**config.mk**
```make
export PLATFORM = ihp-sg13g2
export DESIGN_NAME = macro_sched
export DESIGN_NICKNAME = d
export VERILOG_FILES = /design/src/rtl/macro_sched.sv
export SDC_FILE = /design/constraint.sdc
export NUM_CORES = 1
export LEC_CHECK = 0
export ABC_AREA = 1
export BUFFER_PORTS_ARGS = -buffer_cell sg13g2_buf_2
export CAP_MARGIN = 10
export CORE_MARGIN = 24
export CORE_UTILIZATION = 46
export DETAILED_ROUTE_END_ITERATION = 6
export PLACE_DENSITY = 0.88
export SLEW_MARGIN = 30
export SYNTH_ARGS = -nofsm -noshare
export SYNTH_HDL_FRONTEND = slang
export SYNTH_SLANG_ARGS = --single-unit
```
**constraint.sdc**
```tcl
create_clock -name wb_clk_i -period 1.8 [get_ports wb_clk_i]
set_input_delay 0.18 -clock wb_clk_i [delete_from_list [all_inputs] [get_ports wb_clk_i]]
set_output_delay 0.18 -clock wb_clk_i [all_outputs]
set_load 0.01 [all_outputs]
```
**src/rtl/macro_sched.sv**
```systemverilog
// macro_sched: hands one shared pad set to one macro at a time, manual or round-robin, with a break-before-make guard.
// Define MACRO_SCHED_LA_OVERRIDE_EN to let the logic analyzer force a manual selection.
module macro_sched #(
    parameter int          N_MACRO   = 4,
    parameter int          DWELL_W   = 16,
    parameter int          GUARD_CYC = 4,
    parameter logic [31:0] BASE_ADR  = 32'h3000_0000
) (
    input  logic                    wb_clk_i,
    input  logic                    wb_rst_n,
    input  logic                    wbs_stb_i,
    input  logic                    wbs_cyc_i,
    input  logic                    wbs_we_i,
    input  logic [3:0]              wbs_sel_i,
    input  logic [31:0]             wbs_adr_i,
    input  logic [31:0]             wbs_dat_i,
    output logic                    wbs_ack_o,
    output logic [31:0]             wbs_dat_o,
    input  logic [38*N_MACRO-1:0]   m_io_out_i,
    input  logic [38*N_MACRO-1:0]   m_io_oeb_i,
    output logic [37:0]             io_out,
    output logic [37:0]             io_oeb,
    output logic [N_MACRO-1:0]      active_o,
    input  logic                    la_ovr_i,
    input  logic [2:0]              la_ovr_sel_i
);
    localparam int         GW   = (GUARD_CYC > 1) ? $clog2(GUARD_CYC) : 1;
    localparam logic [2:0] LAST = 3'(N_MACRO - 1);

    typedef enum logic [1:0] {S_IDLE = 2'd0, S_GUARD = 2'd1, S_RUN = 2'd2} state_t;

    state_t               r_state, w_state_n;
    logic                 r_ack;
    logic [31:0]          r_dat;
    logic                 r_en, r_auto;
    logic [2:0]           r_sel;
    logic [DWELL_W-1:0]   r_dwell;
    logic [2:0]           r_cur, w_cur_n, r_tgt, w_tgt_n;
    logic [GW-1:0]        r_gcnt, w_gcnt_n;
    logic [DWELL_W-1:0]   r_dcnt, w_dcnt_n;
    logic [7:0]           r_rounds, w_rounds_n;
    logic                 w_hit, w_req, w_ovr, w_en, w_auto, w_unused;
    logic [2:0]           w_sel_raw, w_sel;
    logic [31:0]          w_rd, w_mask;
    logic [DWELL_W-1:0]   w_dwell_ld;

    assign w_hit    = wbs_adr_i[31:8] == BASE_ADR[31:8];
    assign w_req    = wbs_stb_i & wbs_cyc_i & w_hit & ~r_ack;
    assign w_mask   = {{8{wbs_sel_i[3]}}, {8{wbs_sel_i[2]}}, {8{wbs_sel_i[1]}}, {8{wbs_sel_i[0]}}};
    assign w_unused = ^{wbs_adr_i[1:0], wbs_dat_i, w_mask, la_ovr_i, la_ovr_sel_i};

`ifdef MACRO_SCHED_LA_OVERRIDE_EN
    assign w_ovr     = la_ovr_i;
    assign w_en      = r_en | la_ovr_i;
    assign w_auto    = r_auto & ~la_ovr_i;
    assign w_sel_raw = la_ovr_i ? la_ovr_sel_i : r_sel;
`else
    assign w_ovr     = 1'b0;
    assign w_en      = r_en;
    assign w_auto    = r_auto;
    assign w_sel_raw = r_sel;
`endif

    assign w_sel      = (32'(w_sel_raw) >= N_MACRO) ? LAST : w_sel_raw;
    assign w_dwell_ld = (r_dwell == '0) ? DWELL_W'(1) : r_dwell;

    always_comb begin
        w_rd = '0;
        case (wbs_adr_i[7:2])
            6'h00:   w_rd = {25'b0, r_sel, 2'b0, r_auto, r_en};
            6'h01:   w_rd = 32'(r_dwell);
            6'h02:   w_rd = {16'b0, r_rounds, w_ovr, 1'b0, r_state, 1'b0, r_cur};
            default: w_rd = '0;
        endcase
    end

    always_ff @(posedge wb_clk_i or negedge wb_rst_n) begin
        if (!wb_rst_n) begin
            r_ack   <= 1'b0;
            r_dat   <= '0;
            r_en    <= 1'b0;
            r_auto  <= 1'b0;
            r_sel   <= '0;
            r_dwell <= '0;
        end else begin
            r_ack <= w_req;
            r_dat <= w_req ? w_rd : '0;
            if (w_req && wbs_we_i && wbs_adr_i[7:2] == 6'h00 && wbs_sel_i[0]) begin
                r_en   <= wbs_dat_i[0];
                r_auto <= wbs_dat_i[1];
                r_sel  <= wbs_dat_i[6:4];
            end
            if (w_req && wbs_we_i && wbs_adr_i[7:2] == 6'h01)
                r_dwell <= (r_dwell & ~w_mask[DWELL_W-1:0]) | (wbs_dat_i[DWELL_W-1:0] & w_mask[DWELL_W-1:0]);
        end
    end

    always_ff @(posedge wb_clk_i or negedge wb_rst_n) begin
        if (!wb_rst_n) begin
            r_state  <= S_IDLE;
            r_cur    <= '0;
            r_tgt    <= '0;
            r_gcnt   <= '0;
            r_dcnt   <= '0;
            r_rounds <= '0;
        end else begin
            r_state  <= w_state_n;
            r_cur    <= w_cur_n;
            r_tgt    <= w_tgt_n;
            r_gcnt   <= w_gcnt_n;
            r_dcnt   <= w_dcnt_n;
            r_rounds <= w_rounds_n;
        end
    end

    // EN=0 beats everything; in AUTO, dwell expiry beats any SEL change
    always_comb begin
        w_state_n  = r_state;
        w_cur_n    = r_cur;
        w_tgt_n    = r_tgt;
        w_gcnt_n   = r_gcnt;
        w_dcnt_n   = r_dcnt;
        w_rounds_n = r_rounds;
        case (r_state)
            S_IDLE: if (w_en) begin
                w_state_n = S_GUARD;
                w_tgt_n   = w_auto ? 3'd0 : w_sel;
                w_gcnt_n  = GW'(GUARD_CYC - 1);
            end
            S_GUARD: begin
                if (!w_en) w_state_n = S_IDLE;
                else if (r_gcnt == '0) begin
                    w_state_n = S_RUN;
                    w_cur_n   = r_tgt;
                    w_dcnt_n  = w_dwell_ld;
                end else w_gcnt_n = r_gcnt - GW'(1);
            end
            S_RUN: begin
                w_dcnt_n = (r_dcnt > DWELL_W'(1)) ? r_dcnt - DWELL_W'(1) : r_dcnt;
                if (!w_en) w_state_n = S_IDLE;
                else if (w_auto ? (r_dcnt <= DWELL_W'(1)) : (w_sel != r_cur)) begin
                    w_state_n  = S_GUARD;
                    w_gcnt_n   = GW'(GUARD_CYC - 1);
                    w_tgt_n    = !w_auto ? w_sel : (r_cur == LAST) ? 3'd0 : r_cur + 3'd1;
                    w_rounds_n = (w_auto && r_cur == LAST) ? r_rounds + 8'd1 : r_rounds;
                end
            end
            default: w_state_n = S_IDLE;
        endcase
    end

    assign wbs_ack_o = r_ack;
    assign wbs_dat_o = r_dat;
    assign active_o  = (r_state == S_RUN) ? N_MACRO'(1) << r_cur : '0;
    assign io_out    = (r_state == S_RUN) ? m_io_out_i[38*int'(r_cur) +: 38] : '0;
    assign io_oeb    = (r_state == S_RUN) ? m_io_oeb_i[38*int'(r_cur) +: 38] : '1;
endmodule

```
Yosys cells after proc, flatten, opt, wreduce, memory -nomap -nowiden

Cells that the tools add are included.

Output and inout port bits: 113
Flip-flop bits (word level): 88
Word-level logic and storage cells: 96
Input port bits: 381

Muxes and demuxes: 31
Multiply operators: 1
Bitwise gates (word level): 8
Magnitude comparators: 3
Eq/ne operators: 16
Reduce and logical (&&, ||, !) cells: 18
Add/subtract/negate cells: 4
Shift operators: 3

Operator list:

| operator              | count |
|---|---|
| $shiftx 152x10->38    | 1 |
| $shiftx 152x32->38    | 1 |
| $mux 38               | 2 |
| $mux 16               | 4 |
| $pmux 16 s3           | 1 |
| $and 16x16->16        | 2 |
| $mux 32               | 1 |
| $pmux 16 s2           | 1 |
| $eq 24x22->1 const B  | 1 |
| $mux 3                | 7 |
| $mux 2                | 10 |
| $gt 16x1->1 const B   | 1 |
| $le 16x1->1 const B   | 1 |
| $logic_not 16->1      | 1 |
| $not 16->16           | 1 |
| $or 16x16->16         | 1 |
| $sub 16x1->16 const B | 1 |
| $ne 2x2->1 const B    | 7 |
| $pmux 2 s3            | 2 |
| $reduce_and 4->1      | 3 |
| $add 8x1->8 const B   | 1 |
| $mul 5x3->8 const A   | 1 |
| $eq 6x1->1 const B    | 1 |
| $eq 6x2->1 const B    | 1 |
| other kinds (21)      | 31 |

Depth between registers and ports, before layout

Gate-level depths: netlist of run 1.

Depth in word-level cells: 7
Mapped depth: 11
Mapped depth without buffers: 11

Worst setup path before layout of run 1

Ideal clock, no wire load.

Path type: reg2out
Start point: register r_cur[0]
End point: output io_out[0]
Data required time: 1.620 ns
Path slack: 0.719 ns
Arrival time: 0.901 ns
Path buffers: 3
Cell stages (with the launch flop): 8
Path through: dfrbpq_1 -> inv_1 -> nor2_1 -> buf_1 -> buf_2 -> buf_1 -> a22oi_1 -> a21oi_1

Longest elaborated chain between the ends: 3

RTL lines:

| item                   | line | RTL |
|---|---|---|
| from (decl)            | 38   | `logic [2:0] r_cur, w_cur_n, r_tgt, w_tgt_n;` |
| from (signal assigned) | 108  | `r_cur <= w_cur_n;` |
| $mul 5x3->8            | 155  | `assign io_out = (r_state == S_RUN) ? m_io_out_i[38*int'(r_cur) +: 38] : '0;` |
| $shiftx 152x32->38     | 155  |  |
| $mux 38                | 155  |  |
| to (decl)              | 21   | `output logic [37:0] io_out,` |

No other way between the ends.

Worst setup path in the final report of run 1

Start point: register r_cur[0]
End point: output io_out[31]

Same word-level chain as after synthesis.

==> results of run 1 <==
==> metal layers <==
layer | part of all wire (%) | vias up | track usage [%]
Metal5 | 1.6 | - | 0.8490
Metal4 | 11 | 40 | 2.612
Metal1 | - | 3908 | -
Metal3 | 44 | 638 | 24.79
Metal2 | 43 | 3935 | 36.95
==> registers in the layout, indices dropped and copies added (netlist names), 2 cells and up <==
| register | count |
|---|---|
| r_sel | 3 |
| wbs_dat_o | 16 |
| r_cur | 3 |
| r_tgt | 3 |
| r_rounds | 8 |
| r_dwell | 16 |
| r_state | 2 |
| r_gcnt | 2 |
| r_dcnt | 16 |
==> Yosys cell counts, types with 5 or more instances <==
cell | count | area, µm²
o21ai_1 | 28 | 254.0
dfrbpq_1 | 72 | 3527
nand4_1 | 18 | 196.0
nand2b_1 | 46 | 417.3
nor4_1 | 7 | 76.20
nand3_1 | 16 | 145.2
a22oi_1 | 169 | 1833
nor2_1 | 59 | 428.2
nor3_1 | 9 | 81.65
nor2_2 | 10 | 108.9
nand2_1 | 98 | 711.2
a21oi_1 | 96 | 870.9
inv_1 | 38 | 206.8
xor2_1 | 5 | 72.58
buf_1 | 67 | 486.3
nor2b_1 | 8 | 72.58
xnor2_1 | 6 | 87.09
buf_4 | 5 | 72.58
buf_2 | 12 | 108.9
==> kinds of logic (layout without fill, tap and decap cells) <==
group / Yosys count / in the layout / share of synthesized area (%)
AO/OA/AOI/OAI: 293 / 293 / 29.44
XOR/XNOR: 11 / 11 / 1.589
buffers and inverters: 127 / 629 / 9.100
flip-flops: 72 / 72 / 35.10
multiplexers: 1 / 1 / 0.1806
other: 1 / 16 / 0.07222
AND/OR/NAND/NOR: 289 / 289 / 24.52
==> cell type report <==
type,count,share of cell area (%)
Clock buffer,17,4.921
Clock inverter,8,0.2860
Inverter,43,1.632
Multi-Input combinational cell,594,36.90
Sequential cell,72,23.17
Tie cell,16,0.7625
Timing Repair Buffer,561,32.32
==> metrics by stage <==
step                utilization (%)  setup slack [ps]  setup TNS (ps)  area (µm²)
CTS                           71.58             24.90               0       15200
detailed placement            67.85             340.9               0       14410
finish                        71.71             108.8               0       15230
global route                  71.71            -7.901          -10.54       15230
floorplan                         -             719.0               0       10160
global placement              67.81             365.0               0       14400
==> worst max-delay path by stage <==
stage / cells past startpoint / slack, ps / end
floorplan: 7 / 720 / io_out[0]
global placement: 8 / 360 / io_oeb[8]
detailed placement: 8 / 340 / io_oeb[8]
CTS: 8 / 20 / io_oeb[8]
global route: 8 / -8 / io_out[31]
finish: 8 / 110 / io_out[31]
==> worst max-delay path: stages (launching register included) <==
cell and delay (ps):
dfrbpq_1 240, inv_1 120, nor2_1 110, buf_2 140, buf_2 150, buf_1 150, a22oi_1 110, a21oi_1 90
buf_2 110
==> power by group through the flow <==
stage	combinational, mW	clock [mW]	sequential (mW)
after floorplan	0.0902	0	2.19
after global placement	0.369	0	2.18
after detailed placement	0.381	0	2.18
after CTS	0.383	1.91	2.16
final	0.391	1.90	2.16
after global routing	0.420	1.98	2.16
==> placed cells by master (no fill, tap or decap), types with 3 or more instances in the layout <==
cell      instances
xnor2_1           6
xor2_1            5
inv_2             5
buf_16           16
nand2_2           5
nor3_2            3
nor3_1            9
nor2_1           58
buf_2           469
buf_1            92
and2_1            4
nand4_1          18
nand2b_1         45
nor2b_1           8
dfrbpq_1         71
nor2_2           11
tielo            16
o21ai_1          28
a21oi_1          96
nand3b_1          4
a22oi_1         169
nand3_1          16
nor4_1            7
nand2_1          97
inv_1            45
==> timing repair <==
item	in CTS	in global routing
hold buffers	0	0
setup endpoints to repair	0	59
resized for setup	0	11
==> metrics.txt, run 1 <==
CTS tree=built; initial core utilization=47.35%; register bit count reported by yosys=72; Worst Hold End=r_dwell[13]$_DFFE_PN0P_; leakage=492.9 nW; 1st-pass router iterations=5; CTS sink cnt=72; Yosys Warn Count=1; Switching Share=15.60%; WS Path Type=register to primary output; crit end category=primary output; placed cells=1,286; FP Rows=38; f_max=591.3 MHz; Seq/Total Area, Yosys=35.10%; tap cell count=0; CP Max Fanout=8; Post-Syn Area=10,060 µm²; pins over their slew limit=0; clock-pin slew on the worst setup and hold paths=30 ps; die height=195.9 µm; area taken by flip-flops and latches=3529 µm²; P_int=3.756 mW; Clk network pwr share=42.6%; footprint of the multi-input gates=5619 µm²; Fillers=1,004; worst skew pair latency=290 ps; Worst-Margin Slew=308.8 ps; PwrDens=292.3 nW/µm²; Routed WL=47,990 µm; Num CTS Buffers=17; vias in the first global route=7,858; Final GP Congestion=0.7844; VDD IR max=4514 µV; crit path DAT=1510 ps; Tcrit/Tclk final=93.95%; Area growth, synth to finish=51.44%; Die ar.=38,360 µm²; pins over their fanout limit=1; Post-Layout Cell Count=1,311; Residual DRC=0; Psw=694.5 µW; drt wl/cell=36.60 µm; failing checks=max-fanout violations; R2R depth=11; combinational power share=8.8%; DR WL Metal4=5182 µm; initial antenna violation count=0; Reg power frac=48.6%; Hold Vio Cnt, Final=0; Routed Antenna Nets=0; CP startpoint kind=register; Cell variety after synth=29; ANT cells=0; vias per cell=6.500; WHS Path Cells=3; total grt overflow=0; worst hold path class=primary input to register; Syn Area/Cell=12.66 µm²; Port Buffer Count=453; Clock Root Buffer=buf_8; Primary FF master, synth=dfrbpq_1; post-DP HPWL=40,890 µm; GRT Util Overall=15.92%; HP Start=wbs_dat_i[13]; Power Total=4.451 mW; wire length of the first global-routing pass=66,100 µm; Slew headroom=87.68%; post-CTS repair timing setup buffer count=0; Cells after Synth=794; wire length on Metal3=21,290 µm; RR Endpoint=r_dcnt[0]$_DFFE_PN0P_; Critical Path RT=1620 ps; endpoints failing setup=0; die width=195.9 µm; crit path from=r_cur[0]$_DFFE_PN0P_; Reg-to-Reg Start=r_dcnt[3]$_DFFE_PN0P_; Initial DRC Count=976; fin crit period=1691 ps; final net count=1,686; layout cell share with drive strength beyond 1=39.36%; flop-to-flop setup slack=350 ps; Max Clock Skew=4.292 ps; clk buf depth=2; CORE AREA=21,240 µm²; io pins=494; pin count of the biggest net entering global routing=17; Max-Cap Viols=0; H-tree levels=4; via count=8,521; status=finished with violations; Hold WS=68.53 ps; WL Metal2=20,760 µm
No activity file was read; power rests on OpenSTA's default activity.
==> inputs of run 2 (changes only) <==
Settings changed: SETUP_SLACK_MARGIN set to 0.5.
==> metrics.txt, run 2 (synthesized netlist as in run 1, its figures left out) <==
GRT Util Overall=17.58%; Slew headroom=86.35%; f_max=637.9 MHz; Tcrit/Tclk final=87.09%; RSZ-0062 raised after global routing=yes; wire length on Metal3=24,530 µm; Hold Vio Cnt, Final=0; endpoints failing setup=0; H-tree levels=4; layout cell share with drive strength beyond 1=48.13%; Switching Share=17.30%; footprint of the multi-input gates=5871 µm²; DR top layer=Metal5; vias per cell=7.261; worst hold path class=primary input to register; initial core utilization=47.35%; CTS tree=built; Critical Path RT=1620 ps; Psw=786.3 µW; clock-pin slew on the worst setup and hold paths=30 ps; final net count=1,742; design area=17,660 µm²; CP Max Fanout=8; Max Clock Skew=9.576 ps; io pins=494; Initial DRC Count=1,362; tap cell count=0; fin crit period=1568 ps; Die ar.=38,360 µm²; # hold bufs at CTS=0; WL Metal2=24,830 µm; Num CTS Buffers=17; PwrDens=257.4 nW/µm²; most common cell after layout, fill and taps aside=buf_2; failing checks=max-fanout violations; Final GP Congestion=0.7844; Fillers=700; CORE AREA=21,240 µm²; WS Path Type=register to primary output; Clk network pwr share=43.2%; FP Rows=38; Routed WL=60,010 µm; Area growth, synth to finish=75.59%; Slowest cell on crit path=dfrbpq_2; pins over their slew limit=0; placed cell areas=14,410 µm²; area taken by flip-flops and latches=3540 µm²; clk buf depth=2; VDD IR max=7186 µV; critical path's largest stage delay=230 ps; via count=9,926; crit path DAT=1390 ps; post-DP HPWL=40,890 µm; worst skew pair latency=300 ps; Worst-Margin Slew=342.3 ps; most frequent CP cell=buf_16; pins over their fanout limit=1; most frequent cells in the layout=466 x buf_2, 169 x a22oi_1, 90 x nand2_1, 66 x buf_1, 65 x dfrbpq_1; CTS sink cnt=72; total grt overflow=0; combinational power share=9.2%; Reg power frac=47.6%; Fin Setup TNS=0 ps; Clock Root Buffer=buf_8; DR WL Metal4=9895 µm; initial antenna violation count=0; drt wl/cell=43.90 µm; pin count of the biggest net entering global routing=17; status=finished with violations; Max-Cap Viols=0; die width=195.9 µm; CP startpoint kind=register; vias in the first global route=8,460; P_int=3.758 mW; Routed Antenna Nets=0; wire length of the first global-routing pass=73,090 µm; 1st-pass router iterations=5; crit end category=primary output; die height=195.9 µm; Critical Path, Cell by Cell=inv_4 -> nor2_2 -> buf_8 -> buf_16 -> buf_16 -> a22oi_1 -> a21oi_1 -> buf_2; Port Buffer Count=453; Residual DRC=0; ANT cells=0; leakage=438.6 nW
-- run 2: per-layer routing --
| layer | GRT usage (%) | vias up |
|---|---|---|
| Metal5 | 0.8761 | - |
| Metal4 | 3.906 | 70 |
| Metal3 | 25.97 | 1160 |
| Metal1 | - | 4027 |
| Metal2 | 41.65 | 4669 |
-- run 2: final timing paths --
path / from / end / slack, ps / cells past startpoint
max: r_cur[1]$_DFFE_PN0P_ / io_out[8] / 230 / 8
min: wbs_dat_i[13] / r_dwell[13]$_DFFE_PN0P_ / 70 / 3
max reg2reg: r_state[1]$_DFFE_PN0P_ / r_tgt[2]$_DFFE_PN0P_ / 280 / 9
min reg2reg: r_rounds[5]$_DFFE_PN0P_ / r_rounds[5]$_DFFE_PN0P_ / 290 / 1
max in group asynchronous: wb_rst_n / r_cur[2]$_DFFE_PN0P_ / 1000 / 3
min in group asynchronous: wb_rst_n / r_dcnt[0]$_DFFE_PN0P_ / 180 / 1
-- run 2: worst max-delay path, delay by kind of cell, from the launching register on --
kind            cells  cell delay (ps)
flops               1              230
simple gates        1              110
buf+inv             5              470
compound gates      2              270
-- run 2: final cells by class --
class,instances,share of cell area [%]
timing repair buffer,617,40.06
tie,16,0.6577
clock inverter,8,0.2466
multi-input combinational,594,33.25
sequential,72,20.05
inverter,43,1.490
clock buffer,17,4.244
-- run 2: power by group through the flow --
| stage | combinational, mW | clock (mW) | sequential [mW] |
|---|---|---|---|
| final | 0.419 | 1.96 | 2.16 |
| after global routing | 0.441 | 2.02 | 2.16 |
| after CTS | 0.384 | 1.91 | 2.16 |
| after detailed placement | 0.381 | 0 | 2.18 |
| after global placement | 0.369 | 0 | 2.18 |
| after floorplan | 0.0902 | 0 | 2.19 |
-- run 2: stage by stage --
stage / hold slack (ps) / setup slack, ps / power, mW / util [%] / instances
floorplan: 263.9 / 719.0 / 2.276 / - / 809
global route: 63.41 / 162.5 / 4.621 / 83.14 / 1367
detailed placement: 277.3 / 340.9 / 2.565 / 67.85 / 1286
CTS: 49.99 / 386.1 / 4.460 / 78.69 / 1341
global placement: 276.5 / 365.0 / 2.553 / 67.81 / 1285
finish: 68.58 / 232.3 / 4.545 / 83.14 / 1367
-- run 2: timing repair --
item	4_1_cts	5_1_grt
pin swaps	48	51
setup endpoints to repair	97	132
resized for setup	196	93
setup buffers	30	26
endpoints found under the hold margin	0	0
==> inputs of run 3 (changes only) <==
Settings changed: CORE_UTILIZATION 46 to 39, PLACE_DENSITY 0.88 to 0.8.
Clock period 1.8 ns to 1.4 ns, I/O delays scaled along.
==> metrics.txt, run 3 (synthesized netlist as in run 1, its figures left out) <==
status=finished with violations; failing checks=max-fanout violations, negative setup slack; Psw=941.4 µW; crit path DAT=1310 ps; Clk network pwr share=42.7%; Reg power frac=48.2%; Initial DRC Count=915; Tcrit/Tclk final=103.7%; placed cells=1,304; layout cell share with drive strength beyond 1=54.78%; Port Buffer Count=453; Slew headroom=87.94%; final core utilization=74.99%; wire length of the first global-routing pass=66,500 µm; ANT cells=0; Area growth, synth to finish=85.29%; VDD IR max=8437 µV; CP startpoint kind=register; Routed WL=52,260 µm; P_int=4.842 mW; CTS sink cnt=72; leakage=603.7 nW; Worst-Margin Slew=302.5 ps; fin crit period=1451 ps; CTS tree=built; WS Path Type=register to primary output; f_max=689.0 MHz; Residual DRC=0; io pins=494; Die ar.=43,500 µm²; die width=208.6 µm; initial antenna violation count=0; Clock Root Buffer=buf_8; PwrDens=310.4 nW/µm²; clk buf depth=2; via count=9,046; RSZ-0062 raised after global routing=yes; Max-Cap Viols=0; combinational power share=9.1%; worst hold path class=primary input to register; most common cell after layout, fill and taps aside=buf_2; total grt overflow=0; crit end category=primary output; die height=208.6 µm; Num CTS Buffers=17; worst skew pair latency=300 ps; 1st-pass router iterations=5; setup ws final=-51.40 ps; pins over their slew limit=0; final net count=1,788; Max Clock Skew=16.47 ps; H-tree levels=4; clock-pin slew on the worst setup and hold paths=30 ps; Post-Layout Cell Count=1,413; endpoints failing setup=43; vias in the first global route=8,091; post-DP HPWL=40,160 µm; Routed Antenna Nets=0; initial core utilization=40.47%; FP Rows=41; Hold Vio Cnt, Final=0; CP Max Fanout=5; Fillers=1,004; CORE AREA=24,850 µm²; vias per cell=6.402; Critical Path RT=1260 ps; most frequent cells in the layout=473 x buf_2, 169 x a22oi_1, 89 x buf_1, 64 x buf_8, 56 x dfrbpq_1; Final GP Congestion=0.7148; Switching Share=16.28%; pin count of the biggest net entering global routing=17; tap cell count=0; GRT Util Overall=14.11%; pins over their fanout limit=1; drt wl/cell=36.99 µm
[run 3: worst max-delay path, cell delays in order (launching register included)]
cell      delay, ps
dfrbpq_2        230
buf_2           100
nor2_2           50
buf_8           100
buf_16           80
buf_16           70
a22oi_1          90
a21oi_1         100
nand2b_1        110
buf_2           100
[run 3: area by class of cell]
class                      instances  area (µm²)  area share (%)
clock buffer                      17       749.3           4.022
tie                               16       116.1          0.6232
inverter                          43       315.7           1.694
timing repair buffer             663        7631           40.96
multi-input combinational        594        6220           33.38
sequential                        72        3556           19.09
clock inverter                     8       43.55          0.2337
[run 3: power groups by stage]
stage                     clock (mW)  sequential, mW  combinational, mW
after detailed placement           0            2.81              0.498
final                           2.47            2.79              0.529
after global routing            2.56            2.78              0.563
after global placement             0            2.81              0.483
after CTS                       2.45            2.79              0.498
after floorplan                    0            2.81              0.121
[run 3: worst paths after layout]
path	start	end	slack, ps	depth (start not counted)
worst max-delay path	r_cur[0]$_DFFE_PN0P_	io_oeb[31]	-50	9
worst min-delay path	wbs_dat_i[11]	r_dwell[11]$_DFFE_PN0P_	20	3
worst max register to register	r_state[1]$_DFFE_PN0P_	r_rounds[2]$_DFFE_PN0P_	40	11
worst min register to register	r_rounds[3]$_DFFE_PN0P_	r_rounds[3]$_DFFE_PN0P_	290	1
max in group asynchronous	wb_rst_n	r_gcnt[0]$_DFFE_PN0P_	810	3
min in group asynchronous	wb_rst_n	r_dcnt[11]$_DFFE_PN0P_	230	2
[run 3: what timing repair did]
item,in CTS,in global routing
pin swaps,47,76
hold buffers,0,5
resized for setup,195,112
endpoints found under the setup margin,150,151
endpoints found under the hold margin,0,5
setup buffers,46,33
[run 3: through the flow]
step	setup slack [ps]	TNS, ps	cell area, µm²	hold slack (ps)	power, mW
2_1_floorplan	371.4	0	10720	237.0	2.931
3_3_place_gp	132.2	0	15040	277.1	3.292
3_5_place_dp	122.0	0	15040	280.2	3.307
4_1_cts	-4.796	-5.642	17450	5.342	5.730
5_1_grt	-113.2	-4062	18630	-1.592	5.903
6_report	-51.40	-802.1	18630	21.80	5.784
[run 3: per-layer routing]
layer   global-route usage (%)  wire length (µm)
Metal4                   1.025              5274
Metal2                   34.91             24220
Metal5                       0                23
Metal3                   22.01             22740
